$ cat config.mk
export PLATFORM = ihp-sg13g2
export DESIGN_NAME = zbt_port_arbiter
export DESIGN_NICKNAME = d
export VERILOG_FILES = /design/src/rtl/zbt_port_arbiter.sv
export SDC_FILE = /design/constraint.sdc
export NUM_CORES = 1
export LEC_CHECK = 0
export ABC_AREA = 1
export BUFFER_PORTS_ARGS = -buffer_cell sg13g2_buf_2
export CORE_ASPECT_RATIO = 1.5
export CORE_MARGIN = 24
export CORE_UTILIZATION = 35
export DETAILED_ROUTE_END_ITERATION = 10
export GPL_TIMING_DRIVEN = 1
export PLACE_DENSITY = 0.73
export REMOVE_ABC_BUFFERS = 1
export SKIP_CTS_REPAIR_TIMING = 1
export SYNTH_ARGS = -nofsm -noshare
export SYNTH_HDL_FRONTEND = slang
export SYNTH_SLANG_ARGS = --single-unit
$ cat constraint.sdc
create_clock -name clock -period 1.6 [get_ports clock]
set_clock_uncertainty 0.15 [all_clocks]
set_input_delay 0.08 -clock clock [delete_from_list [all_inputs] [get_ports clock]]
set_output_delay 0.08 -clock clock [all_outputs]
set_load 0.05 [all_outputs]
$ cat src/rtl/zbt_port_arbiter.sv
// zbt_port_arbiter: three-requester round-robin arbiter for a pipelined ZBT SRAM port.
// Define ARB_PORT0_PRIORITY_EN to give port 0 fixed priority over ports 1/2.
module zbt_port_arbiter #(
   parameter int ADDR_W   = 19,
   parameter int DATA_W   = 36,
   parameter int READ_LAT = 2
) (
   input  logic              clock,
   input  logic              reset,
   input  logic              req0_flag,
   input  logic              req0_wr,
   input  logic [ADDR_W-1:0] req0_addr,
   input  logic [DATA_W-1:0] req0_wdata,
   input  logic              req1_flag,
   input  logic              req1_wr,
   input  logic [ADDR_W-1:0] req1_addr,
   input  logic [DATA_W-1:0] req1_wdata,
   input  logic              req2_flag,
   input  logic              req2_wr,
   input  logic [ADDR_W-1:0] req2_addr,
   input  logic [DATA_W-1:0] req2_wdata,
   output logic              done0,
   output logic              done1,
   output logic              done2,
   output logic [DATA_W-1:0] rdata,
   output logic [ADDR_W-1:0] mem_addr,
   output logic [DATA_W-1:0] mem_write,
   output logic              mem_wr,
   input  logic [DATA_W-1:0] mem_read,
   output logic              busy
);

   logic [2:0]        flag;
   logic [2:0]        wr;
   logic [2:0]        eligible;
   logic [2:0]        grant;
   logic [2:0]        outstanding;
   logic [2:0]        done_q;
   logic [2:0]        done_nx;
   logic [2:0]        rd_done;
   logic [1:0]        last_ptr;
   logic [1:0]        gport;
   logic              grant_any;
   logic              sel_wr;
   logic              rd_issue;
   logic              busy_nx;
   logic [ADDR_W-1:0] sel_addr;
   logic [DATA_W-1:0] sel_wdata;
   logic [READ_LAT:0] rd_valid;
   logic [1:0]        rd_port [READ_LAT+1];

   assign flag     = {req2_flag, req1_flag, req0_flag};
   assign wr       = {req2_wr, req1_wr, req0_wr};
   // A port stays ineligible through its own done cycle.
   assign eligible = flag & ~outstanding;

`ifdef ARB_PORT0_PRIORITY_EN
   logic last12;

   always_comb begin
      grant = '0;
      if (eligible[0])
         grant[0] = 1'b1;
      else if (eligible[1] && eligible[2]) begin
         if (last12)
            grant[1] = 1'b1;
         else
            grant[2] = 1'b1;
      end else if (eligible[1])
         grant[1] = 1'b1;
      else if (eligible[2])
         grant[2] = 1'b1;
   end

   // Tracks which of ports 1/2 won last; 1 means port 2.
   always_ff @(posedge clock) begin
      if (reset)
         last12 <= 1'b1;
      else if (grant[1] || grant[2])
         last12 <= grant[2];
   end
`else
   logic [1:0] c0;
   logic [1:0] c1;
   logic [1:0] c2;

   assign c0 = (last_ptr == 2'd2) ? 2'd0 : last_ptr + 2'd1;
   assign c1 = (c0 == 2'd2) ? 2'd0 : c0 + 2'd1;
   assign c2 = (c1 == 2'd2) ? 2'd0 : c1 + 2'd1;

   always_comb begin
      grant = '0;
      if (eligible[c0])
         grant[c0] = 1'b1;
      else if (eligible[c1])
         grant[c1] = 1'b1;
      else if (eligible[c2])
         grant[c2] = 1'b1;
   end
`endif

   assign grant_any = |grant;

   always_comb begin
      gport = 2'd0;
      unique case (1'b1)
         grant[0]: gport = 2'd0;
         grant[1]: gport = 2'd1;
         grant[2]: gport = 2'd2;
         default:  gport = 2'd0;
      endcase
   end

   always_comb begin
      sel_wr    = req0_wr;
      sel_addr  = req0_addr;
      sel_wdata = req0_wdata;
      case (gport)
         2'd1: begin
            sel_wr    = req1_wr;
            sel_addr  = req1_addr;
            sel_wdata = req1_wdata;
         end
         2'd2: begin
            sel_wr    = req2_wr;
            sel_addr  = req2_addr;
            sel_wdata = req2_wdata;
         end
         default: ;
      endcase
   end

   assign rd_issue = grant_any & ~sel_wr;
   assign rd_done  = rd_valid[READ_LAT] ?
                     (3'b001 << rd_port[READ_LAT]) : 3'b000;
   // Write done and read done may coincide; they are always different ports.
   assign done_nx  = rd_done | (grant & {3{sel_wr}});
   assign busy_nx  = rd_issue | (|rd_valid[READ_LAT-1:0]);

   always_ff @(posedge clock) begin
      if (reset) begin
         last_ptr    <= 2'd2;
         outstanding <= '0;
         done_q      <= '0;
         mem_wr      <= 1'b0;
         mem_addr    <= '0;
         mem_write   <= '0;
         rdata       <= '0;
         busy        <= 1'b0;
         rd_valid    <= '0;
         for (int i = 0; i <= READ_LAT; i++)
            rd_port[i] <= 2'd0;
      end else begin
         if (grant_any) begin
            last_ptr  <= gport;
            mem_addr  <= sel_addr;
            mem_write <= sel_wdata;
         end
         mem_wr      <= grant_any & sel_wr;
         done_q      <= done_nx;
         outstanding <= (outstanding | grant) & ~done_q;
         busy        <= busy_nx;
         rd_valid    <= {rd_valid[READ_LAT-1:0], rd_issue};
         rd_port[0]  <= gport;
         for (int i = 1; i <= READ_LAT; i++)
            rd_port[i] <= rd_port[i-1];
         if (rd_valid[READ_LAT])
            rdata <= mem_read;
      end
   end

   assign done0 = done_q[0];
   assign done1 = done_q[1];
   assign done2 = done_q[2];

endmodule

# ---- After elaboration in Yosys (flattened, before gate mapping)
# Memory sizes are Yosys's and may differ from the RTL's.
# Index checks and enable logic that the tools add are counted.
dict set report word_totals {
  in_bits 209
  word_cells 73
  mem_bits_rw 6
  mem_count 1
  reg_bits 104
  output_inout_bits 96
}
# name words word_bits rd rd_clocked_by_memory_dff write_ports line_no
set mem_list {}
lappend mem_list {rd_port 3 2 3 0 3 50} ;# logic [1:0] rd_port [READ_LAT+1];
dict set report classes {
  n_mux 29
  addsub 3
  n_eq_ne 5
  bitwise_logic 14
  magnitude_cmp 6
  shifts 1
  reduce_logical 5
}
# op count
set op_table {}
lappend op_table {{$pmux 36 s2} 1}
lappend op_table {{$pmux 19 s2} 1}
lappend op_table {{$mux 2} 6}
lappend op_table {{$mux 3} 4}
lappend op_table {{$and 3x3->3} 3}
lappend op_table {{$lt 2x3->1 const B} 3}
lappend op_table {{$mux 1} 9}
lappend op_table {{$eq 2x2->1 const B} 4}
lappend op_table {{$add 2x1->2 const B} 3}
lappend op_table {{$bmux 1 s2} 3}
lappend op_table {{$demux 1 s2} 3}
lappend op_table {{$ge 2x1->1 const B} 3}
lappend op_table {{$not 3->3} 2}
lappend op_table {{$or 3x3->3} 2}
lappend op_table {{$or 1x1->1} 4}
lappend op_table {{$pmux 2 s2} 1}
lappend op_table {{$logic_and 1x1->1} 3}
lappend op_table {{$reduce_or 3->1} 1}
lappend op_table {{$shl 1x2->3 const A} 1}
lappend op_table {{$and 1x1->1} 2}
lappend op_table {{$eq 2x1->1 const B} 1}
lappend op_table {{$pmux 1 s2} 1}
lappend op_table {{$reduce_or 2->1} 1}
lappend op_table {{$not 1->1} 1}

# ---- Longest topological paths before layout
# Gate-level depths: netlist (run 1).
dict set report logic_depth {
  word_depth 19
  mapped_depth 14
  ltp_nobuf 11
}

# ---- Worst setup path before layout (run 1)
# Ideal clock, no wire load.
dict set report synth_timing {
  path_kind {reg-to-reg}
  startpoint {reg last_ptr[0]}
  endpoint {reg mem_addr[10]}
  required_ps 1331
  synth_period_minus_slack_ps 1330
  setup_time_ps 119
  setup_slack_ps 270
  path_stages_with_launch 15
  t_arrival_ps 1060
  path_buffers 3
  path_cell_list {dfrbpq_1 inv_1 nor2_1 nand2_2 nand3_1 nor2b_1 nor2b_1 buf_2 nand2_2 nor2_2 inv_2 buf_8 buf_8 o21ai_1 nor2b_1}
}
dict set report synth_between {
  elab_chain_cells 16
  word_cells_on_any_way 38
  cone_classes {3 x add/sub; 6 x order compare; 5 x eq/ne; 20 x mux; 4 x reduce/logical}
}
# item line_no
set synth_rtl {}
lappend synth_rtl {{from (decl)} 41} ;# logic [1:0] last_ptr;
lappend synth_rtl {{from (signal assigned)} 155} ;# last_ptr <= gport;
lappend synth_rtl {{$add 2x1->2 / $eq 2x2->1 (equally long branches)} 87} ;# assign c0 = (last_ptr == 2'd2) ? 2'd0 : last_ptr + 2'd1;
lappend synth_rtl {{$mux 2 (*)} 87}
lappend synth_rtl {{$add 2x1->2 / $eq 2x2->1 (equally long branches)} 88} ;# assign c1 = (c0 == 2'd2) ? 2'd0 : c0 + 2'd1;
lappend synth_rtl {{$mux 2} 88}
lappend synth_rtl {{$add 2x1->2 / $eq 2x2->1 (equally long branches)} 89} ;# assign c2 = (c1 == 2'd2) ? 2'd0 : c1 + 2'd1;
lappend synth_rtl {{$mux 2} 89}
lappend synth_rtl {{$lt 2x3->1 (not written as such) / $ge 2x1->1 (equally long branches)} 98} ;# grant[c2] = 1'b1;
lappend synth_rtl {{$logic_and 1x1->1 (not written as such)} 98}
lappend synth_rtl {{$mux 1 (not written as such)} 98}
lappend synth_rtl {{$demux 1 s2} 98}
lappend synth_rtl {{$mux 3} 97} ;# else if (eligible[c2])
lappend synth_rtl {{$mux 3} 95} ;# else if (eligible[c1])
lappend synth_rtl {{$mux 3 (*)} 93} ;# if (eligible[c0])
lappend synth_rtl {{$pmux 2 s2} 106} ;# unique case (1'b1)
lappend synth_rtl {{$eq 2x2->1 / $eq 2x1->1 (equally long branches)} 118} ;# case (gport)
lappend synth_rtl {{$pmux 19 s2} 118}
lappend synth_rtl {{to (signal assigned)} 156} ;# mem_addr <= sel_addr;
lappend synth_rtl {{to (decl)} 26} ;# output logic [ADDR_W-1:0] mem_addr,
# Mark *: on every way between the ends. The rest lies on a longest branch, timed or not. The select of a mux whose other input is x is not followed.
# A chain may end at the register's enable or synchronous reset.

# ---- Worst setup path after layout (run 1)
dict set report layout_timing {
  startpoint {reg outstanding[2]}
  endpoint {reg mem_write[7]}
}
dict set report layout_between {
  elab_chain_cells 10
  word_cells_on_any_way 16
  cone_classes {2 x eq/ne; 11 x mux; 2 x bitwise; 1 x reduce/logical}
}
# item line_no
set layout_rtl {}
lappend layout_rtl {{from (decl)} 37} ;# logic [2:0] outstanding;
lappend layout_rtl {{from (signal assigned)} 161} ;# outstanding <= (outstanding | grant) & ~done_q;
lappend layout_rtl {{$not 3->3 (*)} 55} ;# assign eligible = flag & ~outstanding;
lappend layout_rtl {{$and 3x3->3 (*)} 55}
lappend layout_rtl {{$bmux 1 s2} 97}
lappend layout_rtl {{$mux 1 (not written as such)} 97}
lappend layout_rtl {{$mux 3} 97}
lappend layout_rtl {{$mux 3} 95}
lappend layout_rtl {{$mux 3 (*)} 93}
lappend layout_rtl {{$pmux 2 s2} 106}
lappend layout_rtl {{$eq 2x2->1 / $eq 2x1->1 (equally long branches)} 118}
lappend layout_rtl {{$pmux 36 s2} 118}
lappend layout_rtl {{to (signal assigned)} 157} ;# mem_write <= sel_wdata;
lappend layout_rtl {{to (decl)} 27} ;# output logic [DATA_W-1:0] mem_write,
# Marks and branches as above.

==> results of run 1 <==
worst register-to-register path, stage by stage, from the launching register on:
cell and delay, ns:
dfrbpq_2 0.19, nor2_2 0.10, nand2_2 0.09, nand3_1 0.07, nor2_1 0.05, nor2b_2 0.08
nand2_2 0.09, buf_8 0.11, buf_4 0.10, buf_4 0.10, o21ai_1 0.14, nor2b_1 0.15
final timing paths:
kind | end | from | cells past startpoint
hold reg to reg | rd_port[0][2] | rd_port[0][0] | 1
hold / removal | mem_write[14] | req2_wdata[14] | 5
setup / recovery | mem_write[7] | outstanding[2] | 11
setup reg to reg | mem_write[7] | outstanding[2] | 11
through the flow:
stage	setup slack [ns]	std cells	utilization [%]	hold WS [ns]
2_1_floorplan	-1.885	731	-	-0.01728
3_3_place_gp	0.04820	1127	49.64	0.07607
3_5_place_dp	0.005983	1127	49.64	0.07646
4_1_cts	-0.009343	1146	52.30	-0.2582
5_1_grt	-0.04530	1353	64.17	0.003104
6_report	0.03194	1353	64.17	0.002504
placed cells by master, fill, tap and decap left out, drive strengths merged:
master       instances
a21oi               97
buf                417
dfrbpq             110
dlygate4sd3        203
inv                 53
nand2               12
nand3                8
nor2                68
nor2b              125
nor3                 3
o21ai              147
tiehi              110
logic make-up (layout without fill, tap and decap cells):
family,after synthesis,in the layout,synth area share (%)
compound gates,244,244,21.53
simple gates,216,216,17.93
flops,110,110,52.42
buf+inv,103,673,8.048
other cells,1,110,0.07060
final cells by class:
cell class | count | area share [%]
Clock buffer | 17 | 4.096
Timing Repair Buffer | 603 | 38.22
Multi-Input combinational cell | 460 | 22.23
Inverter | 51 | 1.547
Tie cell | 110 | 4.363
Clock inverter | 2 | 0.05950
Sequential cell | 110 | 29.48
power by group through the flow:
stage	Combinational, mW	Sequential, mW	Clock (mW)
after floorplan	1.99	5.90	0
after global placement	4.76	4.96	0
after detailed placement	4.80	4.98	0
after CTS	4.81	4.95	2.33
after global routing	5.73	5.01	2.41
final	5.35	4.96	2.28
sequential cells by signal, summed over array words and instances (netlist names):
name and flops:
done_q 3, mem_wr 1, busy 1, outstanding 3, rd_port 6, mem_addr 19
rdata 36, rd_valid 3, mem_write 36, last_ptr 2
routing by layer:
metal,track usage (%),vias up
Metal1,-,3547
Metal2,19.82,3474
Metal3,13.23,386
Metal4,0.08343,0
Metal5,0,-
==> results.sh, run 1 <==
export IMPL_arrival_ns=1.58
export IMPL_design_area_mm2=0.01830
export IMPL_clock_sinks=110
export IMPL_initial_utilization_pct=36.06
export IMPL_worstSetupStartpointType="flip-flop"
export IMPL_hold_viol_final=0
export IMPL_syn_instance_count=674
export IMPL_die_area_mm2=0.04847
export IMPL_ys_ff_latch=110
export IMPL_die_w_um=187.9
export IMPL_setup_tns_ns=0
export IMPL_fanout_violations=1
export IMPL_totalWireLength_mm=40.24
export IMPL_drt_pass1_iter_count=4
export IMPL_combPwrFrac_pct=42.5
export IMPL_grt_pass1_wl_mm=43.24
export IMPL_critical_path_required_ns=1.61
export IMPL_drive_gt1_share_pct=27.57
export IMPL_core_mm2=0.02851
export IMPL_grt_max_degree=17
export IMPL_critPathTopFamily="simple AND/OR/NAND/NOR gates"
export IMPL_ys_seq_area_share_pct=52.42
export IMPL_p_per_area_mw_per_mm2=687.9
export IMPL_syn_to_final_growth_pct=77.97
export IMPL_crit_type="flip-flop to flip-flop"
export IMPL_synth_area_mm2=0.01028
export IMPL_yosys_top_cells_count="o21ai_1 (147), nor2b_1 (124), dfrbpq_1 (110), a21oi_1 (97), nor2_1 (64)"
export IMPL_fmax_ghz=0.6377
export IMPL_regArea_mm2=0.005394
export IMPL_maxCapViolations=0
export IMPL_clockBufferDepth=2
export IMPL_synth_ff_type="dfrbpq_1"
export IMPL_io_buffers=304
export IMPL_wl_metal4_mm=2.903
export IMPL_synth_top_cell_by_area="dfrbpq_1"
export IMPL_r2r_setup_slack_ns=0.03
export IMPL_antenna_found_initial=0
export IMPL_gr_usage_all_layers_pct=8.092
export IMPL_finalPower_mw=12.59
export IMPL_root_buffer="buf_8"
export IMPL_netSwitchingPower_mw=4.140
export IMPL_hold_class="input port to flip-flop"
export IMPL_crit_fanout=7
export IMPL_ioPinCount=305
export IMPL_syn_area_per_cell_um2=15.25
export IMPL_worstSkewPairLatency_ns=0.30
export IMPL_netSwitchingFraction_pct=32.90
export IMPL_nets=1562
export IMPL_cts_tree="built"
export IMPL_wl_metal2_mm=20.87
export IMPL_p_leak_nw=830.4
export IMPL_status="complete, but fails checks"
export IMPL_violations="max-fanout violations"
export IMPL_vdd_drop_max_uv=5328
export IMPL_dieHeight_um=257.9
export IMPL_max_slew_margin_rel_pct=89.99
export IMPL_cts_buffers=17
export IMPL_p_int_mw=8.445
export IMPL_vias=7407
export IMPL_top_layer_used="Metal4"
export IMPL_dpl_instance_area_mm2=0.01415
export IMPL_overflow=0
export IMPL_max_stage_delay_ns=0.19
export IMPL_antenna_diode_count=0
export IMPL_synth_distinct_cells=18
export IMPL_pwr_share_clk_pct=18.1
export IMPL_drv_slew=0
export IMPL_multi_input_area_mm2=0.004068
export IMPL_p_seq_share_pct=39.4
export IMPL_htreeDepth=4
export IMPL_cp_slowest_cell="dfrbpq_2"
export IMPL_drtAntennaViolNets=0
export IMPL_fp_row_count=54
export IMPL_wl_per_cell_um=29.74
export IMPL_routabilityCongestion=0.5930
export IMPL_tightest_slew_ns=0.2509
export IMPL_finalSetupViolations=0
export IMPL_grt_pass1_vias=5914
export IMPL_period_needed_ns=1.568
export IMPL_clkTransAtPathRegs_ns=0.03
export IMPL_critPathCaptureType="flip-flop"
export IMPL_avgViaCountPerCell=5.475
export IMPL_cp_cell_sequence="nor2_2 -> nand2_2 -> nand3_1 -> nor2_1 -> nor2b_2 -> nand2_2 -> buf_8 -> buf_4 -> buf_4 -> o21ai_1 -> nor2b_1"
export IMPL_fill_cells=1318
export IMPL_synthTopCellsByArea="dfrbpq_1 (52%), o21ai_1 (13%), nor2b_1 (11%)"
export IMPL_dp_hpwl_mm=25.49
export IMPL_path_buf_inv=3
export IMPL_yosysWarnings=2
export IMPL_finalCritPeriodShare_pct=98.00
export IMPL_yosysTopAreaCellShare_pct=52.42
export IMPL_drc=0
export IMPL_drt_initial_drc_count=615
export IMPL_yosysMostFrequentCell="o21ai_1"
export IMPL_well_tap_count=0
export IMPL_dr_wl_metal3_mm=16.47
Power figures use the tool's default switching activity.
==> run 2, diff against run 1 <==
Clock period 1.6 ns to 1.9 ns, I/O delays scaled along.
==> run 2 against run 1 <==
The flow still finishes with violations (max-fanout violations). Clock-buffer cell count unchanged. Sequential power is 16% lower. Register-to-register slack better by 0.09 ns.
==> results.sh, run 2 (synthesized netlist as in run 1, its figures left out) <==
export IMPL_totalWireLength_mm=39.57
export IMPL_p_leak_nw=837.6
export IMPL_wl_metal4_mm=3.135
export IMPL_finalSetupViolations=0
export IMPL_p_seq_share_pct=40.0
export IMPL_cts_buffers=17
export IMPL_maxCapViolations=0
export IMPL_antenna_diode_count=0
export IMPL_wl_per_cell_um=29.61
export IMPL_nets=1545
export IMPL_dr_wl_metal3_mm=16.27
export IMPL_layout_commonest_cell="buf_2"
export IMPL_io_buffers=304
export IMPL_p_per_area_mw_per_mm2=575.8
export IMPL_well_tap_count=0
export IMPL_arrival_ns=1.81
export IMPL_hold_viol_final=0
export IMPL_vias=7243
export IMPL_finalCritPeriodShare_pct=93.59
export IMPL_vdd_drop_max_uv=7115
export IMPL_utilization_pct=63.23
export IMPL_hold_class="input port to flip-flop"
export IMPL_dp_cells=1113
export IMPL_max_slew_margin_rel_pct=90.67
export IMPL_max_stage_delay_ns=0.22
export IMPL_status="complete, but fails checks"
export IMPL_ioPinCount=305
export IMPL_clkTransAtPathRegs_ns=0.03
export IMPL_drive_gt1_share_pct=25.90
export IMPL_p_int_mw=6.953
export IMPL_cts_tree="built"
export IMPL_worstSetupStartpointType="flip-flop"
export IMPL_clockBufferDepth=2
export IMPL_fill_cells=1340
export IMPL_cp_slowest_cell="buf_1"
export IMPL_overflow=0
export IMPL_gr_usage_all_layers_pct=8.102
export IMPL_setup_tns_ns=0
export IMPL_crit_type="flip-flop to flip-flop"
export IMPL_clock_sinks=110
export IMPL_initial_utilization_pct=36.06
export IMPL_critPathCaptureType="flip-flop"
export IMPL_antenna_found_initial=0
export IMPL_root_buffer="buf_8"
export IMPL_fanout_violations=1
export IMPL_layout_common_cells="buf_2 (314), dlygate4sd3_1 (204), o21ai_1 (147), nor2b_1 (124)"
export IMPL_worstSkewPairLatency_ns=0.30
export IMPL_combPwrFrac_pct=41.4
export IMPL_crit_fanout=8
export IMPL_grt_max_degree=17
export IMPL_die_w_um=187.9
export IMPL_drc=0
export IMPL_grt_pass1_wl_mm=43.05
export IMPL_cp_cell_sequence="inv_1 -> nor2_1 -> nand2_2 -> nand3_1 -> nor2b_1 -> nor2b_1 -> buf_2 -> buf_1 -> buf_1 -> nor2b_1 -> a21oi_1 -> o21ai_1 -> nor2b_1"
export IMPL_path_common_cell="nor2b_1"
export IMPL_grt_pass1_vias=5912
export IMPL_fmax_ghz=0.5624
export IMPL_violations="max-fanout violations"
export IMPL_critical_path_required_ns=1.94
export IMPL_routabilityCongestion=0.6082
export IMPL_die_area_mm2=0.04847
export IMPL_dp_hpwl_mm=25.55
export IMPL_tightest_slew_ns=0.2341
export IMPL_core_mm2=0.02851
export IMPL_avgViaCountPerCell=5.421
export IMPL_pwr_share_clk_pct=18.5
export IMPL_finalNonFillerCells=1336
export IMPL_drt_initial_drc_count=760
export IMPL_drt_pass1_iter_count=5
export IMPL_dieHeight_um=257.9
export IMPL_period_needed_ns=1.778
export IMPL_htreeDepth=4
export IMPL_wl_metal2_mm=20.16
export IMPL_fp_row_count=54
export IMPL_drtAntennaViolNets=0
export IMPL_netSwitchingFraction_pct=33.00
export IMPL_netSwitchingPower_mw=3.426
export IMPL_syn_to_final_growth_pct=75.36
export IMPL_drv_slew=0
export IMPL_reg_top3="mem_write x36, rdata x36, mem_addr x19"
[run 2: cell types whose count changed in the layout (fill, tap and decap cells not counted), moves of 3 or more]
cell,delta
dfrbpq_1,+3
buf_8,-5
dfrbpq_2,-3
buf_4,-5
buf_2,-9
[run 2: worst max-delay path, delay by kind of cell (launching register included)]
kind	cells	cell delay [ns]
buf+inv	4	0.59
compound gates	2	0.18
flops	1	0.21
simple gates	7	0.53
[run 2: final timing paths]
check | start | end | slack [ns] | depth (start not counted)
worst max-delay path | last_ptr[0] | mem_write[17] | 0.12 | 13
worst min-delay path | req2_wdata[31] | mem_write[31] | 0.01 | 5
worst max register to register | last_ptr[0] | mem_write[17] | 0.12 | 13
worst min register to register | rd_port[0][3] | rd_port[0][5] | 0.11 | 1
[run 2: power groups by stage]
| stage | registers [mW] | logic, mW | clock network [mW] |
|---|---|---|---|
| 6_report | 4.16 | 4.30 | 1.92 |
| 5_1_grt | 4.20 | 4.60 | 2.06 |
| 4_1_cts | 4.16 | 3.87 | 1.98 |
| 3_5_place_dp | 4.18 | 3.86 | 0 |
| 3_3_place_gp | 4.17 | 3.84 | 0 |
| 2_1_floorplan | 4.97 | 1.67 | 0 |
[run 2: per-stage QoR]
step                instance area, um^2  power (mW)  hold WS [ns]  worst slack, ns
finish                            18030       10.38       0.01040           0.1219
CTS                               14700       10.00       -0.2162           0.2006
global placement                  13940       8.010       0.09797           0.2630
detailed placement                13940       8.048        0.1051           0.2017
floorplan                         10520       6.639     -0.002283           -1.585
global route                      18030       10.86       0.01967         -0.04866
[run 2: layout make-up]
cell class              instances  area (um^2)  share of cell area, %
repair buffers                586         6744                  37.41
flip-flops and latches        110         5389                  29.89
multi-input cells             460         4057                  22.50
tie cells                     110        798.3                  4.428
clock buffers                  17        749.3                  4.157
inverters                      51        279.4                  1.550
clock inverters                 2        10.89                0.06039
[run 2: metal layers]
metal   track usage [%]  part of all wire (%)
Metal3            13.34                    41
Metal4           0.2039                   7.9
Metal2            19.60                    51
Metal5                0                0.0051
==> run 3, diff against run 2 <==
Settings changed: ABC_AREA 1 to unset, PLACE_DENSITY 0.73 to 0.74.
==> run 3 against run 2 <==
The flow finishes with violations (negative hold slack, max-fanout violations). Synthesized cell count shrank 19%. Sequential power is 16% lower. Global-route usage up 0.50 points. Final cell count down 9.0%. Design area down 4.4%. Setup slack worse by 0.12 ns. Register-to-register slack worse by 0.11 ns. First-iteration DRC count down 22%. Utilization increased by 2.2 points. Sequential share of layout area increased by 1.4 points. Critical path type is now input port to flip-flop.
==> results.sh, run 3 <==
export IMPL_drive_gt1_share_pct=27.30
export IMPL_layout_common_cells="buf_2 (310), dlygate4sd3_1 (203), dfrbpq_1 (110), tiehi (110), a21oi_1 (102)"
export IMPL_antenna_diode_count=0
export IMPL_worstSetupStartpointType="input port"
export IMPL_fill_cells=1159
export IMPL_vdd_drop_max_uv=7856
export IMPL_reg_top3="mem_write x36, rdata x36, mem_addr x19"
export IMPL_r2r_cells=7
export IMPL_fin_hold_ws_ns=-0.07398
export IMPL_dp_hpwl_mm=24.84
export IMPL_synth_xor_area_share_pct=0
export IMPL_yosysTopAreaCellShare_pct=56.96
export IMPL_dieHeight_um=249.4
export IMPL_setup_ws_ns=0.003925
export IMPL_routabilityCongestion=0.6027
export IMPL_drt_initial_drc_count=594
export IMPL_wl_per_cell_um=31.86
export IMPL_critPathCaptureType="flip-flop"
export IMPL_clkTransAtPathRegs_ns=0.03
export IMPL_p_per_area_mw_per_mm2=403.6
export IMPL_regArea_mm2=0.005389
export IMPL_nets=1425
export IMPL_well_tap_count=0
export IMPL_p_leak_nw=745.5
export IMPL_finalPower_mw=6.953
export IMPL_violations="negative hold slack, max-fanout violations"
export IMPL_tightest_slew_ns=0.2125
export IMPL_yosysWarnings=2
export IMPL_arrival_ns=1.92
export IMPL_synthTopCellsByArea="dfrbpq_1 (57%), a21oi_1 (9.8%), a221oi_1 (8.4%)"
export IMPL_cts_tree="built"
export IMPL_fanout_violations=1
export IMPL_drtAntennaViolNets=0
export IMPL_overflow=0
export IMPL_die_area_mm2=0.04545
export IMPL_synthSimpleGateAreaFrac_pct=8.727
export IMPL_fmax_ghz=0.5274
export IMPL_gr_usage_all_layers_pct=8.600
export IMPL_max_slew_margin_rel_pct=91.53
export IMPL_yosys_top_cells_count="dfrbpq_1 (110), a21oi_1 (102), nand2_1 (74), inv_1 (58), a22oi_1 (57)"
export IMPL_period_needed_ns=1.896
export IMPL_grt_pass1_wl_mm=42.60
export IMPL_synth_comb_area_leader="compound AO/OA/AOI/OAI gates"
export IMPL_cp_cell_sequence="dlygate4sd3_1 -> buf_2 -> nand2b_2 -> and3_1 -> buf_1 -> buf_1 -> a21oi_1 -> a221oi_1 -> dlygate4sd3_1"
export IMPL_syn_area_per_cell_um2=17.30
export IMPL_ioPinCount=305
export IMPL_synth_area_mm2=0.009462
export IMPL_clockBufferDepth=2
export IMPL_synth_compound_area_share_pct=25.37
export IMPL_drt_pass1_iter_count=5
export IMPL_min_path_cells=3
export IMPL_ys_ff_latch=110
export IMPL_clock_sinks=110
export IMPL_die_w_um=182.3
export IMPL_root_buffer="buf_8"
export IMPL_status="complete, but fails checks"
export IMPL_drv_slew=0
export IMPL_place_ws_ns=0.3629
export IMPL_crit_type="input port to flip-flop"
export IMPL_htreeDepth=4
export IMPL_maxCapViolations=0
export IMPL_hold_class="input port to flip-flop"
export IMPL_synth_distinct_cells=22
export IMPL_syn_to_final_growth_pct=82.09
export IMPL_worstSkewPairLatency_ns=0.30
export IMPL_synthMuxAreaShare_pct=0
export IMPL_finalSetupViolations=0
export IMPL_yosysMostFrequentCell="dfrbpq_1"
export IMPL_synth_ff_type="dfrbpq_1"
export IMPL_synth_top_cell_by_area="dfrbpq_1"
export IMPL_finalCritPeriodShare_pct=99.79
export IMPL_grt_pass1_vias=5676
export IMPL_multi_input_area_mm2=0.003228
export IMPL_core_mm2=0.02632
export IMPL_crit_fanout=8
export IMPL_max_stage_delay_ns=0.41
export IMPL_cp_slowest_cell="dlygate4sd3_1"
export IMPL_drc=0
export IMPL_critical_path_required_ns=1.93
export IMPL_initial_utilization_pct=35.95
export IMPL_hold_viol_final=3
export IMPL_avgViaCountPerCell=5.789
export IMPL_grt_max_degree=17
export IMPL_vias=7040
export IMPL_antenna_found_initial=0
export IMPL_ys_seq_area_share_pct=56.96
export IMPL_io_buffers=304
export IMPL_layout_commonest_cell="buf_2"
export IMPL_syn_instance_count=547
export IMPL_totalWireLength_mm=38.74
export IMPL_cts_buffers=17
export IMPL_fp_row_count=52
[run 3: changes by cell type in the layout (fill, tap and decap cells not counted), sizes merged, moves of 8 or more]
cell	delta
o21ai	-142
a221oi	+55
buf	+9
nor2b	-118
nand2	+62
a22oi	+57
nand3	-8
nor2	-59
[run 3: critical path, delay by kind of cell]
kind	cells	cell delay [ns]
buffers and inverters	5	1.28
and+or+nand+nor	2	0.32
AOI/OAI and AO/OA	2	0.23
[run 3: report_power, final]
group / switching, mW / total [mW] / internal [mW]
logic: 0.871 / 1.54 / 0.674
registers: 0.0757 / 3.48 / 3.41
clock network: 0.663 / 1.93 / 1.26
[run 3: cell type report]
| cell class | instances | share of cell area (%) |
|---|---|---|
| timing repair buffer | 594 | 39.11 |
| sequential | 110 | 31.28 |
| multi-input combinational | 325 | 18.73 |
| tie | 110 | 4.634 |
| clock buffer | 17 | 4.349 |
| inverter | 58 | 1.832 |
| clock inverter | 2 | 0.06318 |
[run 3: layer usage]
layer | part of all wire [%] | GRT usage (%) | wire, um
Metal4 | 7.3 | 0.08894 | 2830
Metal2 | 50 | 21.03 | 19480
Metal3 | 42 | 14.05 | 16390
Metal5 | 0.11 | 0 | 42
[run 3: kinds of logic after synthesis]
kind of cell | Yosys count
buf+inv | 111
other cells | 1
compound gates | 220
flops | 110
simple gates | 105
[run 3: per-stage QoR]
stage                     util [%]  instance area, um^2  setup TNS [ns]  instances  hold WS, ns
after floorplan                  -                 9731          -25.45        603    -0.002283
after global placement       49.94                13150               0        993      0.09932
after detailed placement     49.97                13150               0        994       0.1008
after CTS                    52.86                13910               0       1013      -0.2107
after global routing         65.45                17230         -0.4152       1216     -0.08651
final                        65.45                17230               0       1216     -0.07398
[run 3: path summary, 6_finish.rpt]
path / start / to / slack [ns]
setup / recovery: req2_flag / mem_write[20] / 0.004
hold / removal: req1_wdata[18] / mem_write[18] / -0.07
setup reg to reg: outstanding[2] / mem_write[20] / 0.01
hold reg to reg: rd_port[0][2] / rd_port[0][4] / 0.11
